--- config.mk ---
export PLATFORM = ihp-sg13g2
export DESIGN_NAME = tone_detector
export DESIGN_NICKNAME = d
export VERILOG_FILES = /design/src/rtl/tone_detector_pkg.sv /design/src/rtl/tone_detector_note_classifier.sv /design/src/rtl/tone_detector.sv
export SDC_FILE = /design/constraint.sdc
export NUM_CORES = 1
export LEC_CHECK = 0
export ABC_AREA = 1
export BUFFER_PORTS_ARGS = -buffer_cell sg13g2_buf_2
export CORE_ASPECT_RATIO = 1.75
export CORE_MARGIN = 20
export CORE_UTILIZATION = 30
export CTS_CLUSTER_SIZE = 6
export DETAILED_ROUTE_END_ITERATION = 10
export PLACE_DENSITY = 0.5
export SLEW_MARGIN = 5
export SYNTH_ARGS = -nofsm -noshare
export SYNTH_HDL_FRONTEND = slang
export SYNTH_HIERARCHICAL = 1
export SYNTH_SLANG_ARGS = --single-unit
--- constraint.sdc ---
create_clock -name iCLK -period 2 [get_ports iCLK]
set_input_delay 0.3 -clock iCLK [delete_from_list [all_inputs] [get_ports iCLK]]
set_output_delay 0.3 -clock iCLK [all_outputs]
set_load 0.01 [all_outputs]
--- src/rtl/tone_detector_pkg.sv ---
// rtl/tone_detector_pkg.sv - shared constants and helpers for the tone detector
// Purpose: note nominal periods at 50 MHz, the "no note" code, FSM encodings and
//          the window-match rule shared by the top and the note classifier.
// Ports:   none (package)
package tone_detector_pkg;

  localparam logic [3:0] NOTE_NONE  = 4'hF;

  localparam logic [0:0] ST_IDLE    = 1'b0;
  localparam logic [0:0] ST_MEASURE = 1'b1;

  // Nominal period of C4,D4,E4,F4,G4,A4,B4,C5 in 50 MHz clock cycles.
  function automatic int unsigned note_nom(input logic [2:0] idx);
    case (idx)
      3'd0:    return 191113;
      3'd1:    return 170265;
      3'd2:    return 151686;
      3'd3:    return 143173;
      3'd4:    return 127551;
      3'd5:    return 113636;
      3'd6:    return 101238;
      default: return 95556;
    endcase
  endfunction

  // A period belongs to a note when it is within nom/64 (~1.6%) of the nominal.
  function automatic logic note_match(input int unsigned p, input int unsigned nom);
    int unsigned diff;
    diff = (p >= nom) ? (p - nom) : (nom - p);
    return diff <= (nom >> 6);
  endfunction

endpackage

--- src/rtl/tone_detector_note_classifier.sv ---
// rtl/tone_detector_note_classifier.sv - period to note window compare
// Purpose: combinational lookup of which C4..C5 window contains a period;
//          NOTE_NONE when no window matches.
// Ports:   period_i  in  CNT_W  measured period in clock cycles
//          note_o    out 4      note index 0..7, or NOTE_NONE
module tone_detector_note_classifier
  import tone_detector_pkg::*;
#(
  parameter int unsigned CNT_W      = 20,
  parameter int unsigned NOTE_SHIFT = 0
) (
  input  logic [CNT_W-1:0] period_i,
  output logic [3:0]       note_o
);

  always_comb begin
    note_o = NOTE_NONE;
    // Windows are disjoint, so at most one index can match.
    for (int i = 0; i < 8; i++) begin
      if (note_match(32'(period_i), note_nom(3'(i)) >> NOTE_SHIFT)) begin
        note_o = 4'(i);
      end
    end
  end

endmodule

--- src/rtl/tone_detector.sv ---
// rtl/tone_detector.sv - square-wave tone period meter and note classifier
// Purpose: synchronises a 1-bit audio input, measures the rise-to-rise period,
//          flags tone present/absent and classifies the period as C4..C5.
//          Optional macro TONE_DET_AVG_EN: publish the mean of the last four
//          accepted periods, only once four have been collected since IDLE.
// Ports:   iCLK     in   1      system clock (50 MHz nominal)
//          iRST_N   in   1      asynchronous reset, active low
//          iSOUND   in   1      asynchronous square-wave input
//          oPERIOD  out  CNT_W  last published period in iCLK cycles (0 when silent)
//          oNEW     out  1      one-cycle pulse when oPERIOD/oNOTE update
//          oVALID   out  1      tone present
//          oNOTE    out  4      0..7 = C4..C5, 4'hF = unknown/none
// NOTE_SHIFT scales the nominal note table for a clock 2^NOTE_SHIFT slower than 50 MHz.
module tone_detector
  import tone_detector_pkg::*;
#(
  parameter int unsigned CNT_W       = 20,
  parameter int unsigned MIN_PERIOD  = 1000,
  parameter int unsigned TIMEOUT_CYC = 1_000_000,
  parameter int unsigned NOTE_SHIFT  = 0
) (
  input  logic             iCLK,
  input  logic             iRST_N,
  input  logic             iSOUND,
  output logic [CNT_W-1:0] oPERIOD,
  output logic             oNEW,
  output logic             oVALID,
  output logic [3:0]       oNOTE
);

  localparam logic [CNT_W-1:0] CNT_MIN = CNT_W'(MIN_PERIOD);
  localparam logic [CNT_W-1:0] CNT_TMO = CNT_W'(TIMEOUT_CYC);
  localparam logic [CNT_W-1:0] CNT_ONE = CNT_W'(1);

  // sync_q[0], sync_q[1] form the synchroniser; sync_q[2] is the edge-detect delay.
  logic [2:0]       sync_q;
  logic             rise;
  logic [0:0]       state_q, state_d;
  logic [CNT_W-1:0] cnt_q, cnt_d, cnt_inc;
  logic [CNT_W-1:0] period_q, period_d;
  logic             new_q, new_d;
  logic             valid_q, valid_d;
  logic [3:0]       note_q, note_d;
  logic [CNT_W-1:0] meas;
  logic [3:0]       meas_note;
  logic             publish_ok;

  assign rise = sync_q[1] & ~sync_q[2];

`ifdef TONE_DET_AVG_EN
  // Window = incoming period plus the three accepted before it (hist_q[0] newest).
  logic [2:0][CNT_W-1:0] hist_q, hist_d;
  logic [1:0]            fill_q, fill_d;
  logic [CNT_W+1:0]      sum;

  assign sum        = {2'b00, cnt_q} + {2'b00, hist_q[0]} + {2'b00, hist_q[1]} + {2'b00, hist_q[2]};
  assign meas       = CNT_W'(sum >> 2);
  assign publish_ok = (fill_q == 2'd3);
`else
  assign meas       = cnt_q;
  assign publish_ok = 1'b1;
`endif

  tone_detector_note_classifier #(
    .CNT_W      (CNT_W),
    .NOTE_SHIFT (NOTE_SHIFT)
  ) u_classifier (
    .period_i (meas),
    .note_o   (meas_note)
  );

  always_comb begin
    cnt_inc  = (cnt_q == CNT_TMO) ? cnt_q : cnt_q + CNT_ONE;
    state_d  = state_q;
    cnt_d    = cnt_q;
    period_d = period_q;
    new_d    = 1'b0;
    valid_d  = valid_q;
    note_d   = note_q;
`ifdef TONE_DET_AVG_EN
    hist_d   = hist_q;
    fill_d   = fill_q;
`endif
    case (state_q)
      ST_IDLE: begin
        cnt_d = '0;
        if (rise) begin
          state_d = ST_MEASURE;
          cnt_d   = CNT_ONE;
        end
      end
      default: begin
        // A rise arriving exactly at the timeout count is still a valid period.
        if (rise && (cnt_q >= CNT_MIN)) begin
          cnt_d = CNT_ONE;
          if (publish_ok) begin
            period_d = meas;
            note_d   = meas_note;
            valid_d  = 1'b1;
            new_d    = 1'b1;
          end
`ifdef TONE_DET_AVG_EN
          hist_d = {hist_q[1:0], cnt_q};
          fill_d = (fill_q == 2'd3) ? fill_q : fill_q + 2'd1;
`endif
        end else if (!rise && (cnt_q == CNT_TMO)) begin
          state_d  = ST_IDLE;
          cnt_d    = '0;
          valid_d  = 1'b0;
          period_d = '0;
          note_d   = NOTE_NONE;
`ifdef TONE_DET_AVG_EN
          hist_d   = '0;
          fill_d   = '0;
`endif
        end else begin
          // Glitch rises fall through here: the running count is not disturbed.
          cnt_d = cnt_inc;
        end
      end
    endcase
  end

  always_ff @(posedge iCLK or negedge iRST_N) begin
    if (!iRST_N) begin
      sync_q   <= '0;
      state_q  <= ST_IDLE;
      cnt_q    <= '0;
      period_q <= '0;
      new_q    <= 1'b0;
      valid_q  <= 1'b0;
      note_q   <= NOTE_NONE;
`ifdef TONE_DET_AVG_EN
      hist_q   <= '0;
      fill_q   <= '0;
`endif
    end else begin
      sync_q   <= {sync_q[1:0], iSOUND};
      state_q  <= state_d;
      cnt_q    <= cnt_d;
      period_q <= period_d;
      new_q    <= new_d;
      valid_q  <= valid_d;
      note_q   <= note_d;
`ifdef TONE_DET_AVG_EN
      hist_q   <= hist_d;
      fill_q   <= fill_d;
`endif
    end
  end

  assign oPERIOD = period_q;
  assign oNEW    = new_q;
  assign oVALID  = valid_q;
  assign oNOTE   = note_q;

endmodule

==> results.json, run 1 <==
{
  "outcome": "completed",
  "cp_top_family": "simple AND/OR/NAND/NOR gates",
  "finalPower_mw": 3.22,
  "hold_buffers": 0,
  "drive_gt1_share_pct": 14.9,
  "clk_latency_ns": 0.18,
  "cts-root-buf": "buf_8",
  "drt_iter0_drc": 774,
  "yosys_warnings": 4,
  "die_y_um": 283,
  "synth_area_um2": 10100,
  "maxSlewHeadroom_pct": 87.6,
  "rr_worst_depth": 19,
  "setup_tns_ns": 0,
  "fin_hold_ws_ns": 0.193,
  "hp-start": "sync_q[0]",
  "grt_pass1_wl_mm": 51.9,
  "cp_slowest_cell": "dfrbpq_2",
  "path_clk_slew_ns": 0.03,
  "cts_tree": "built",
  "timing.final.crit_share_pct": 95.4,
  "final_core_util_pct": 37.9,
  "ys_seq_area_share_pct": 24.1,
  "cp_cell_sequence": "buf_2 > nand2_1 > buf_2 > nor3_1 > inv_1 > nor2_1 > nor2_1 > nand3_1 > nand2_1 > inv_1 > nand2_1 > nand3_1 > o21ai_1 > nand2_1 > nand3_1 > nand2_1 > nor2_1 > nor2b_1 > o21ai_1",
  "drc_errors": 0,
  "yosys-top-cells-area": "dfrbpq_1 (24%), nand2_1 (16%), nor2_1 (9.5%)",
  "cp_data_required_time_ns": 2.06,
  "grt_pass1_vias": 7190,
  "rows": 63,
  "start_util_pct": 30.7,
  "post-place-ws_ns": -0.0276,
  "num_vias": 7919,
  "final_hold_viol_count": 0,
  "max_stage_delay_ns": 0.24,
  "powerDensity_nw_per_um2": 257,
  "cap_violations": 0,
  "synth.distinct_cells": 31,
  "dpl_cell_area_um2": 11800,
  "io_buffers": 28,
  "first_pass_iters": 5,
  "placed_cells": 1196,
  "worstReg2RegStart": "cnt_q[8]",
  "clockBufferDepth": 2,
  "endpoint_kind": "flop",
  "timing.rr.end": "oNOTE[3]",
  "vias_per_cell": 6.40,
  "synthesis.nets": 976,
  "hold_path_class": "flop to flop",
  "dieArea_um2": 50700,
  "grt_setup_unrepaired": "true",
  "area_growth_syn_to_layout_pct": 23.4,
  "holdPathEnd": "sync_q[1]",
  "timing.final.ws_setup_ns": 0.0922,
  "finClkSkew_ns": 0.00513,
  "critPathLaunchType": "flop",
  "gp_congestion": 0.548,
  "critical_path.most_common_cell": "nand2_1",
  "hold_path_depth": 0,
  "synth_top_area_share_pct": 24.1,
  "postRouteAntennaNets": 0,
  "route.metal4.wl_mm": 4.97,
  "ios": 29,
  "r2r_slack_ns": 0.09,
  "yosysTopAreaCell": "dfrbpq_1",
  "clkSinkCount": 50,
  "syn_inst": 973,
  "wl_per_cell_um": 28.6,
  "layout.cells.non_filler": 1238,
  "grt_overflow": 0,
  "crit_buf_inv": 4,
  "die_x_um": 179,
  "worst_slew_pin_slew_ns": 0.312,
  "max_freq_ghz": 0.524,
  "critPathKind": "flop to flop",
  "n_antenna_cell": 0,
  "fin_nets": 1237,
  "crit_fanout": 8,
  "htree_levels": 3,
  "p_leak_nw": 1300,
  "drv_fanout": 0,
  "min_period_ns": 1.91,
  "wl_metal2_mm": 18.4,
  "tap_cells": 0,
  "wl_metal3_mm": 11.9,
  "syn_area_per_cell_um2": 10.4,
  "numCtsBuffers": 9,
  "routed_wl_mm": 35.4,
  "core_area_um2": 33000,
  "worstPathArrival_ns": 1.97,
  "synth.ff_latch_count": 50,
  "ir_drop_mv": 4.38,
  "grtUsageTotal_pct": 9.33,
  "final_cell_area_um2": 12500,
  "hpwlAfterDp_mm": 30.1,
  "slew_viol_final": 0,
  "antenna_found_initial": 0,
  "grt_max_degree": 9,
  "setup_viol": 0
}
==> flip-flops by register name, summed over array words and instances (netlist names) <==
signal and flops:
cnt_q 20, oNEW 1, oNOTE 4, oPERIOD 20
oVALID 1, state_q 1, sync_q 3
==> per-layer routing <==
layer | part of all wire [%] | vias up | GRT usage [%]
Metal1 | - | 3746 | -
Metal2 | 52 | 3712 | 25.9
Metal3 | 34 | 454 | 11.2
Metal4 | 14 | 7 | 1.89
Metal5 | 0.20 | - | 0
==> logic make-up after synthesis <==
kind of cell    Yosys count  synth area share, %
simple gates            602                 49.7
buf+inv                 165                 11.2
compound gates          144                 13.2
flops                    50                 24.1
xor+xnor                 12                 1.72
==> worst max-delay path by stage <==
stage / from / end / slack (ns) / depth (start not counted)
after floorplan: cnt_q[2] / oNOTE[3] / 0.22 / 20
after global placement: cnt_q[18] / oNOTE[2] / -0.06 / 15
after detailed placement: cnt_q[1] / oNOTE[1] / -0.03 / 17
after CTS: cnt_q[10] / oNOTE[0] / 0.03 / 17
after global routing: cnt_q[2] / oNOTE[2] / -0.1 / 21
final: cnt_q[8] / oNOTE[3] / 0.09 / 19
==> cell type report <==
cell class | instances | area (um2)
clock inverters | 6 | 32.7
flip-flops and latches | 50 | 2470
inverters | 130 | 749
fillers | 2335 | 20500
repair buffers | 285 | 2310
multi-input cells | 758 | 6750
clock buffers | 9 | 212
==> where the power goes <==
part | total [mW] | internal [mW] | switching [mW]
Clock | 0.611 | 0.341 | 0.269
Sequential | 1.47 | 1.43 | 0.0436
Combinational | 1.14 | 0.399 | 0.736
Total | 3.22 | 2.17 | 1.05
==> cell usage in the layout, fill, tap and decap left out, types with 12 or more instances in the layout <==
master / n
xnor2_1: 12
a21oi_1: 54
dfrbpq_1: 41
buf_1: 216
nand2_1: 197
buf_8: 16
nand3_1: 79
nand2_2: 40
nor3_1: 43
nor2_1: 122
o21ai_1: 75
nor2_2: 24
inv_1: 121
nor2b_1: 12
nand4_1: 33
nand2b_1: 14
buf_2: 60
==> cell usage after synthesis <==
cell / n
nand2_1: 219
nor2_1: 133
inv_1: 120
nand3_1: 79
o21ai_1: 75
a21oi_1: 58
dfrbpq_1: 50
nor3_1: 46
nand4_1: 33
buf_1: 19
nand2_2: 18
nand2b_1: 15
nor2_2: 13
nor2b_1: 13
nor4_1: 12
xnor2_1: 12
inv_2: 7
a22oi_1: 6
buf_4: 6
buf_8: 6
nor3_2: 6
nand3b_1: 5
and2_1: 4
buf_2: 4
a21o_1: 3
inv_4: 3
or2_1: 3
and3_1: 2
a21oi_2: 1
a221oi_1: 1
nor4_2: 1
==> worst register-to-register path: stages, from the launching register on <==
cell and delay [ns]:
dfrbpq_2 0.24, buf_2 0.11, nand2_1 0.07, buf_2 0.10
nor3_1 0.04, inv_1 0.06, nor2_1 0.04, nor2_1 0.10
nand3_1 0.21, nand2_1 0.09, inv_1 0.05, nand2_1 0.07
nand3_1 0.12, o21ai_1 0.07, nand2_1 0.07, nand3_1 0.05
nand2_1 0.06, nor2_1 0.07, nor2b_1 0.11, o21ai_1 0.07
==> repair_timing <==
action,4_1_cts,5_1_grt
gates cloned,0,0
gates resized for setup,4,68
hold endpoints to repair,0,0
endpoints found under the setup margin,3,13
pin swaps,0,20
setup buffers,0,27
(Power assumes the default switching activity.)
==> run 2, diff against run 1 <==
--- a/config.mk
+++ b/config.mk
@@ -12,6 +12,7 @@
 export CORE_UTILIZATION = 30
 export CTS_CLUSTER_SIZE = 6
 export DETAILED_ROUTE_END_ITERATION = 10
+export MAX_ROUTING_LAYER = Metal4
 export PLACE_DENSITY = 0.5
 export SLEW_MARGIN = 5
 export SYNTH_ARGS = -nofsm -noshare
==> run 2 against run 1 <==
  * Worst setup slack got worse by 0.0082 ns
  * Wire length barely moved
  * Maximum frequency fell by 0.43%
  * Sequential share of layout area barely moved
  * Critical path depth rose by 1
  * Largest cell class unchanged
  * Highest routed layer is now Metal4
==> results.json, run 2 (synthesis results as in run 1) <==
{
  "setup_viol": 0,
  "vias_per_cell": 6.42,
  "critPathLaunchType": "flop",
  "cap_violations": 0,
  "nFillCells": 2337,
  "layout.cells.most_common": "buf_1",
  "fin_hold_ws_ns": 0.193,
  "clockBufferDepth": 2,
  "max_freq_ghz": 0.522,
  "htree_levels": 3,
  "drive_gt1_share_pct": 14.8,
  "timing.final.ws_setup_ns": 0.0840,
  "p_leak_nw": 1300,
  "final_core_util_pct": 37.8,
  "powerDensity_nw_per_um2": 258,
  "n_antenna_cell": 0,
  "drv_fanout": 0,
  "tap_cells": 0,
  "fin_nets": 1235,
  "final_cell_area_um2": 12500,
  "clkSinkCount": 50,
  "worst_slew_pin_slew_ns": 0.296,
  "dieArea_um2": 50700,
  "rows": 63,
  "cp-startpoint": "cnt_q[14]",
  "layout_common_cells": "buf_1 (214), nand2_1 (198), nor2_1 (123)",
  "gp_congestion": 0.685,
  "core_area_um2": 33000,
  "hp-start": "sync_q[0]",
  "critPathKind": "flop to flop",
  "final_hold_viol_count": 0,
  "multiInputGateArea_um2": 6730,
  "die_y_um": 283,
  "io_buffers": 28,
  "area_growth_syn_to_layout_pct": 23.1,
  "first_pass_iters": 5,
  "wl_per_cell_um": 28.6,
  "hold_path_depth": 0,
  "cts-root-buf": "buf_8",
  "grtUsageTotal_pct": 12.9,
  "timing.final.crit_share_pct": 95.8,
  "start_util_pct": 30.7,
  "die_x_um": 179,
  "grt_pass1_wl_mm": 52.0,
  "cp_slowest_cell": "dfrbpq_1",
  "dpl_cell_area_um2": 11800,
  "grt_overflow": 0,
  "drt_iter0_drc": 718,
  "r2r_slack_ns": 0.08,
  "slew_viol_final": 0,
  "holdPathEnd": "sync_q[1]",
  "finalPower_mw": 3.22,
  "hold_path_class": "flop to flop",
  "ios": 29,
  "rr_worst_depth": 20,
  "cp_cell_sequence": "nand2_2 > inv_2 > nand2_1 > nor4_2 > buf_8 > nand2_2 > nand2_2 > buf_2 > buf_1 > nand2_1 > nand2_2 > nand3_1 > nor2b_2 > nand3_1 > nand2_2 > nand2_2 > buf_1 > nand2_1 > nor2_1 > o21ai_1",
  "outcome": "completed",
  "cp_data_required_time_ns": 2.05,
  "num_vias": 7937,
  "grt_max_degree": 9,
  "path_clk_slew_ns": 0.03,
  "critical_path.most_common_cell": "nand2_2",
  "drc_errors": 0,
  "clk_latency_ns": 0.18,
  "postRouteAntennaNets": 0,
  "endpoint_kind": "flop",
  "worstPathArrival_ns": 1.97,
  "grt_setup_unrepaired": "true",
  "worstReg2RegStart": "cnt_q[14]",
  "numCtsBuffers": 9,
  "finClkSkew_ns": 0.00509,
  "cts_tree": "built",
  "grt_pass1_vias": 7227,
  "crit_fanout": 5,
  "hpwlAfterDp_mm": 30.1,
  "antenna_found_initial": 0,
  "seqCellArea_um2": 2470,
  "timing.rr.end": "oNOTE[2]",
  "ir_drop_mv": 4.44,
  "routed_wl_mm": 35.3,
  "post-place-ws_ns": -0.0276,
  "maxSlewHeadroom_pct": 88.2,
  "min_period_ns": 1.92,
  "max_stage_delay_ns": 0.19
}
==> run 2: power breakdown <==
part,switching [mW],internal [mW]
clock,0.270,0.341
sequential,0.0439,1.43
combinational,0.738,0.399
==> run 2: routing by layer <==
layer / part of all wire (%) / GRT usage [%] / up-vias / wire, um
Metal2: 51 / 25.9 / 3705 / 18200
Metal3: 34 / 11.2 / 491 / 12000
Metal4: 15 / 1.89 / 0 / 5160
Metal5: 0 / - / - / 0
Metal1: - / - / 3741 / -
==> run 2: area by class of cell <==
cell class,count,area share [%]
multi-input combinational,758,53.9
sequential,50,19.8
timing repair buffer,283,18.4
inverter,130,6.02
clock buffer,9,1.70
clock inverter,6,0.262
==> run 2: how the worst max path moves through the flow <==
stage | cells after the start | endpoint | slack (ns)
finish | 20 | oNOTE[2] | 0.08
global route | 21 | oNOTE[2] | -0.1
CTS | 17 | oNOTE[0] | 0.03
detailed placement | 17 | oNOTE[1] | -0.03
global placement | 15 | oNOTE[2] | -0.06
floorplan | 20 | oNOTE[3] | 0.22
==> run 2: per-stage QoR <==
step           std cells  setup TNS (ns)
3_5_place_dp        1196         -0.0555
2_1_floorplan        973               0
5_1_grt             1236          -0.348
4_1_cts             1211               0
3_3_place_gp        1196          -0.131
6_report            1236               0
==> run 2: worst max-delay path: cells and delay by family, from the launching register on <==
kind,cells,cell delay [ns]
flops,1,0.19
compound gates,1,0.07
simple gates,14,1.08
buf+inv,5,0.45
==> run 2: repair_timing <==
action | CTS | global route
hold buffers | 0 | 0
resized for setup | 4 | 66
setup buffers | 0 | 25
setup endpoints to repair | 3 | 13
pin swaps | 0 | 19
==> run 3, diff against run 2 <==
--- a/config.mk
+++ b/config.mk
@@ -7,7 +7,6 @@
 export LEC_CHECK = 0
 export ABC_AREA = 1
 export BUFFER_PORTS_ARGS = -buffer_cell sg13g2_buf_2
-export CORE_ASPECT_RATIO = 1.75
 export CORE_MARGIN = 20
 export CORE_UTILIZATION = 30
 export CTS_CLUSTER_SIZE = 6
==> run 3 against run 2 <==
  * First-iteration DRC count down 12%
  * Maximum frequency up 1.5%
  * Clock skew shrank 0.0012 ns
  * Wire length decreased by 8.7%
  * Via count shrank 6.3%
  * Worst setup slack improved by 0.028 ns
  * Register-to-register slack better by 0.03 ns
  * Count of clock-buffer cells in the layout unchanged
  * Sequential share of layout area up 0.58 points
  * Highest routed layer unchanged
==> results.json, run 3 (synthesis results as in run 1) <==
{
  "outcome": "completed",
  "drt_iter0_drc": 633,
  "finalPower_mw": 3.13,
  "routed_wl_mm": 32.3,
  "setup_viol": 0,
  "cts_tree": "built",
  "nFillCells": 2323,
  "path_clk_slew_ns": 0.03,
  "final_hold_viol_count": 0,
  "cp_data_required_time_ns": 2.06,
  "core_area_um2": 32600,
  "worstPathArrival_ns": 1.94,
  "grt_setup_unrepaired": "true",
  "dieArea_um2": 50100,
  "layout.cells.most_common": "nand2_1",
  "first_pass_iters": 5,
  "critPathKind": "flop to flop",
  "p_switching_mw": 0.996,
  "endpoint": "oNOTE[3]",
  "worst_slew_pin_slew_ns": 0.325,
  "crit_cells": 18,
  "finClkSkew_ns": 0.00388,
  "ir_drop_mv": 5.74,
  "critPathLaunchType": "flop",
  "drc_errors": 0,
  "worstReg2RegStart": "cnt_q[5]",
  "min_period_ns": 1.89,
  "antenna_found_initial": 0,
  "max_stage_delay_ns": 0.21,
  "start_util_pct": 31.1,
  "grt_pass1_vias": 7276,
  "hold_buffers": 0,
  "gp_congestion": 0.660,
  "wl_per_cell_um": 26.8,
  "timing.final.crit_share_pct": 94.4,
  "power_frac_seq_pct": 47.4,
  "slew_viol_final": 0,
  "die_x_um": 224,
  "max_freq_ghz": 0.530,
  "powerDensity_nw_per_um2": 257,
  "clockBufferDepth": 2,
  "grt_pass1_wl_mm": 48.6,
  "cap_violations": 0,
  "rows": 47,
  "switching_share_pct": 31.8,
  "r2r_slack_ns": 0.11,
  "timing.rr.end": "oNOTE[3]",
  "cp_slowest_cell": "dfrbpq_2",
  "grt_overflow": 0,
  "maxSlewHeadroom_pct": 87.0,
  "fin_nets": 1204,
  "vias_per_cell": 6.17,
  "tap_cells": 0,
  "die_y_um": 224,
  "crit_buf_inv": 1,
  "cp-startpoint": "cnt_q[5]",
  "io_buffers": 28,
  "cp_top_family": "simple AND/OR/NAND/NOR gates",
  "cts-root-buf": "buf_8",
  "numCtsBuffers": 9,
  "postRouteAntennaNets": 0,
  "crit_fanout": 6,
  "grt_max_degree": 9,
  "fin_hold_ws_ns": 0.192,
  "critical_path.most_common_cell": "nand2_2",
  "p_int_mw": 2.14,
  "drv_fanout": 0,
  "endpoint_kind": "flop",
  "hold_path_class": "flop to flop",
  "grtUsageTotal_pct": 11.5,
  "drive_gt1_share_pct": 14.2,
  "ios": 29,
  "num_vias": 7440,
  "final_core_util_pct": 37.4,
  "htree_levels": 3,
  "hpwlAfterDp_mm": 27.4,
  "rr_worst_depth": 18,
  "combPwrFrac_pct": 33.8,
  "layout_common_cells": "nand2_1 (197), buf_1 (191), nor2_1 (126)",
  "n_antenna_cell": 0,
  "clkSinkCount": 50,
  "clkPwrFrac_pct": 18.8,
  "p_leak_nw": 1290,
  "area_growth_syn_to_layout_pct": 20.0,
  "cp_cell_sequence": "nor2_2 > nand2_2 > buf_1 > nor2_2 > nand2_1 > nand2b_1 > xnor2_1 > nand3_1 > nand2_1 > nand3_1 > nor2b_1 > nand2_2 > nand2_2 > nand2_2 > nand2_2 > nand3_1 > nor2b_1 > o21ai_1",
  "clk_latency_ns": 0.18
}
## run 3: cell types whose count changed in the layout (fill, tap and decap cells not counted), moves of 2 or more
cell and change:
dfrbpq_1 -5, buf_1 -23, dfrbpq_2 +5, buf_2 -7
inv_1 +2, nor2_2 -3, buf_8 -4, a21oi_1 +2
a21oi_2 -2, buf_4 +3, nor2_1 +3
## run 3: worst min-delay path by stage
| stage | start | to | slack, ns | cells after the start |
|---|---|---|---|---|
| after floorplan | sync_q[0] | sync_q[1] | 0.18 | 0 |
| after global placement | sync_q[0] | sync_q[1] | 0.18 | 0 |
| after detailed placement | sync_q[0] | sync_q[1] | 0.18 | 0 |
| after CTS | sync_q[0] | sync_q[1] | 0.19 | 0 |
| after global routing | iSOUND | sync_q[0] | 0.19 | 1 |
| final | sync_q[0] | sync_q[1] | 0.19 | 0 |
## run 3: through the flow
stage	std cells	area [um2]	setup TNS [ns]	setup WS [ns]
detailed placement	1168	11500	-0.0328	-0.0328
global placement	1168	11500	0	0.0239
CTS	1183	11800	0	0.00142
global route	1205	12200	-0.202	-0.0846
floorplan	973	10100	0	0.223
finish	1205	12200	0	0.112
## run 3: layout make-up
cell class,instances,area [um2],area share [%]
Timing Repair Buffer,252,2010,16.5
Clock inverter,6,32.7,0.268
Multi-Input combinational cell,758,6700,55.0
Inverter,130,744,6.11
Clock buffer,9,212,1.74
Sequential cell,50,2470,20.3
## run 3: power by group through the flow
stage | Sequential [mW] | Clock (mW) | Combinational, mW
final | 1.48 | 0.590 | 1.06
after floorplan | 1.48 | 0 | 0.632
after global routing | 1.49 | 0.638 | 1.16
after global placement | 1.48 | 0 | 0.961
after CTS | 1.47 | 0.601 | 0.943
after detailed placement | 1.48 | 0 | 0.939
## run 3: timing repair
item	4_1_cts	5_1_grt
hold endpoints to repair	0	0
endpoints found under the setup margin	1	4
setup buffers	0	23
gates resized for setup	1	62
pin swaps	0	24
## run 3: worst register-to-register path, stage delays in order, from the launching register on
cell and delay [ns]:
dfrbpq_2 0.21, nor2_2 0.08, nand2_2 0.10, buf_1 0.11, nor2_2 0.10, nand2_1 0.08, nand2b_1 0.09, xnor2_1 0.11
nand3_1 0.11, nand2_1 0.07, nand3_1 0.09, nor2b_1 0.11, nand2_2 0.08, nand2_2 0.03, nand2_2 0.06, nand2_2 0.07
nand3_1 0.12, nor2b_1 0.08, o21ai_1 0.06
## run 3: per-layer routing
layer / vias to the layer above / routed length [um] / GRT usage, %
Metal5: - / 0 / -
Metal4: 0 / 2410 / 0.269
Metal3: 352 / 14700 / 13.8
Metal2: 3409 / 15200 / 19.8
Metal1: 3679 / - / -
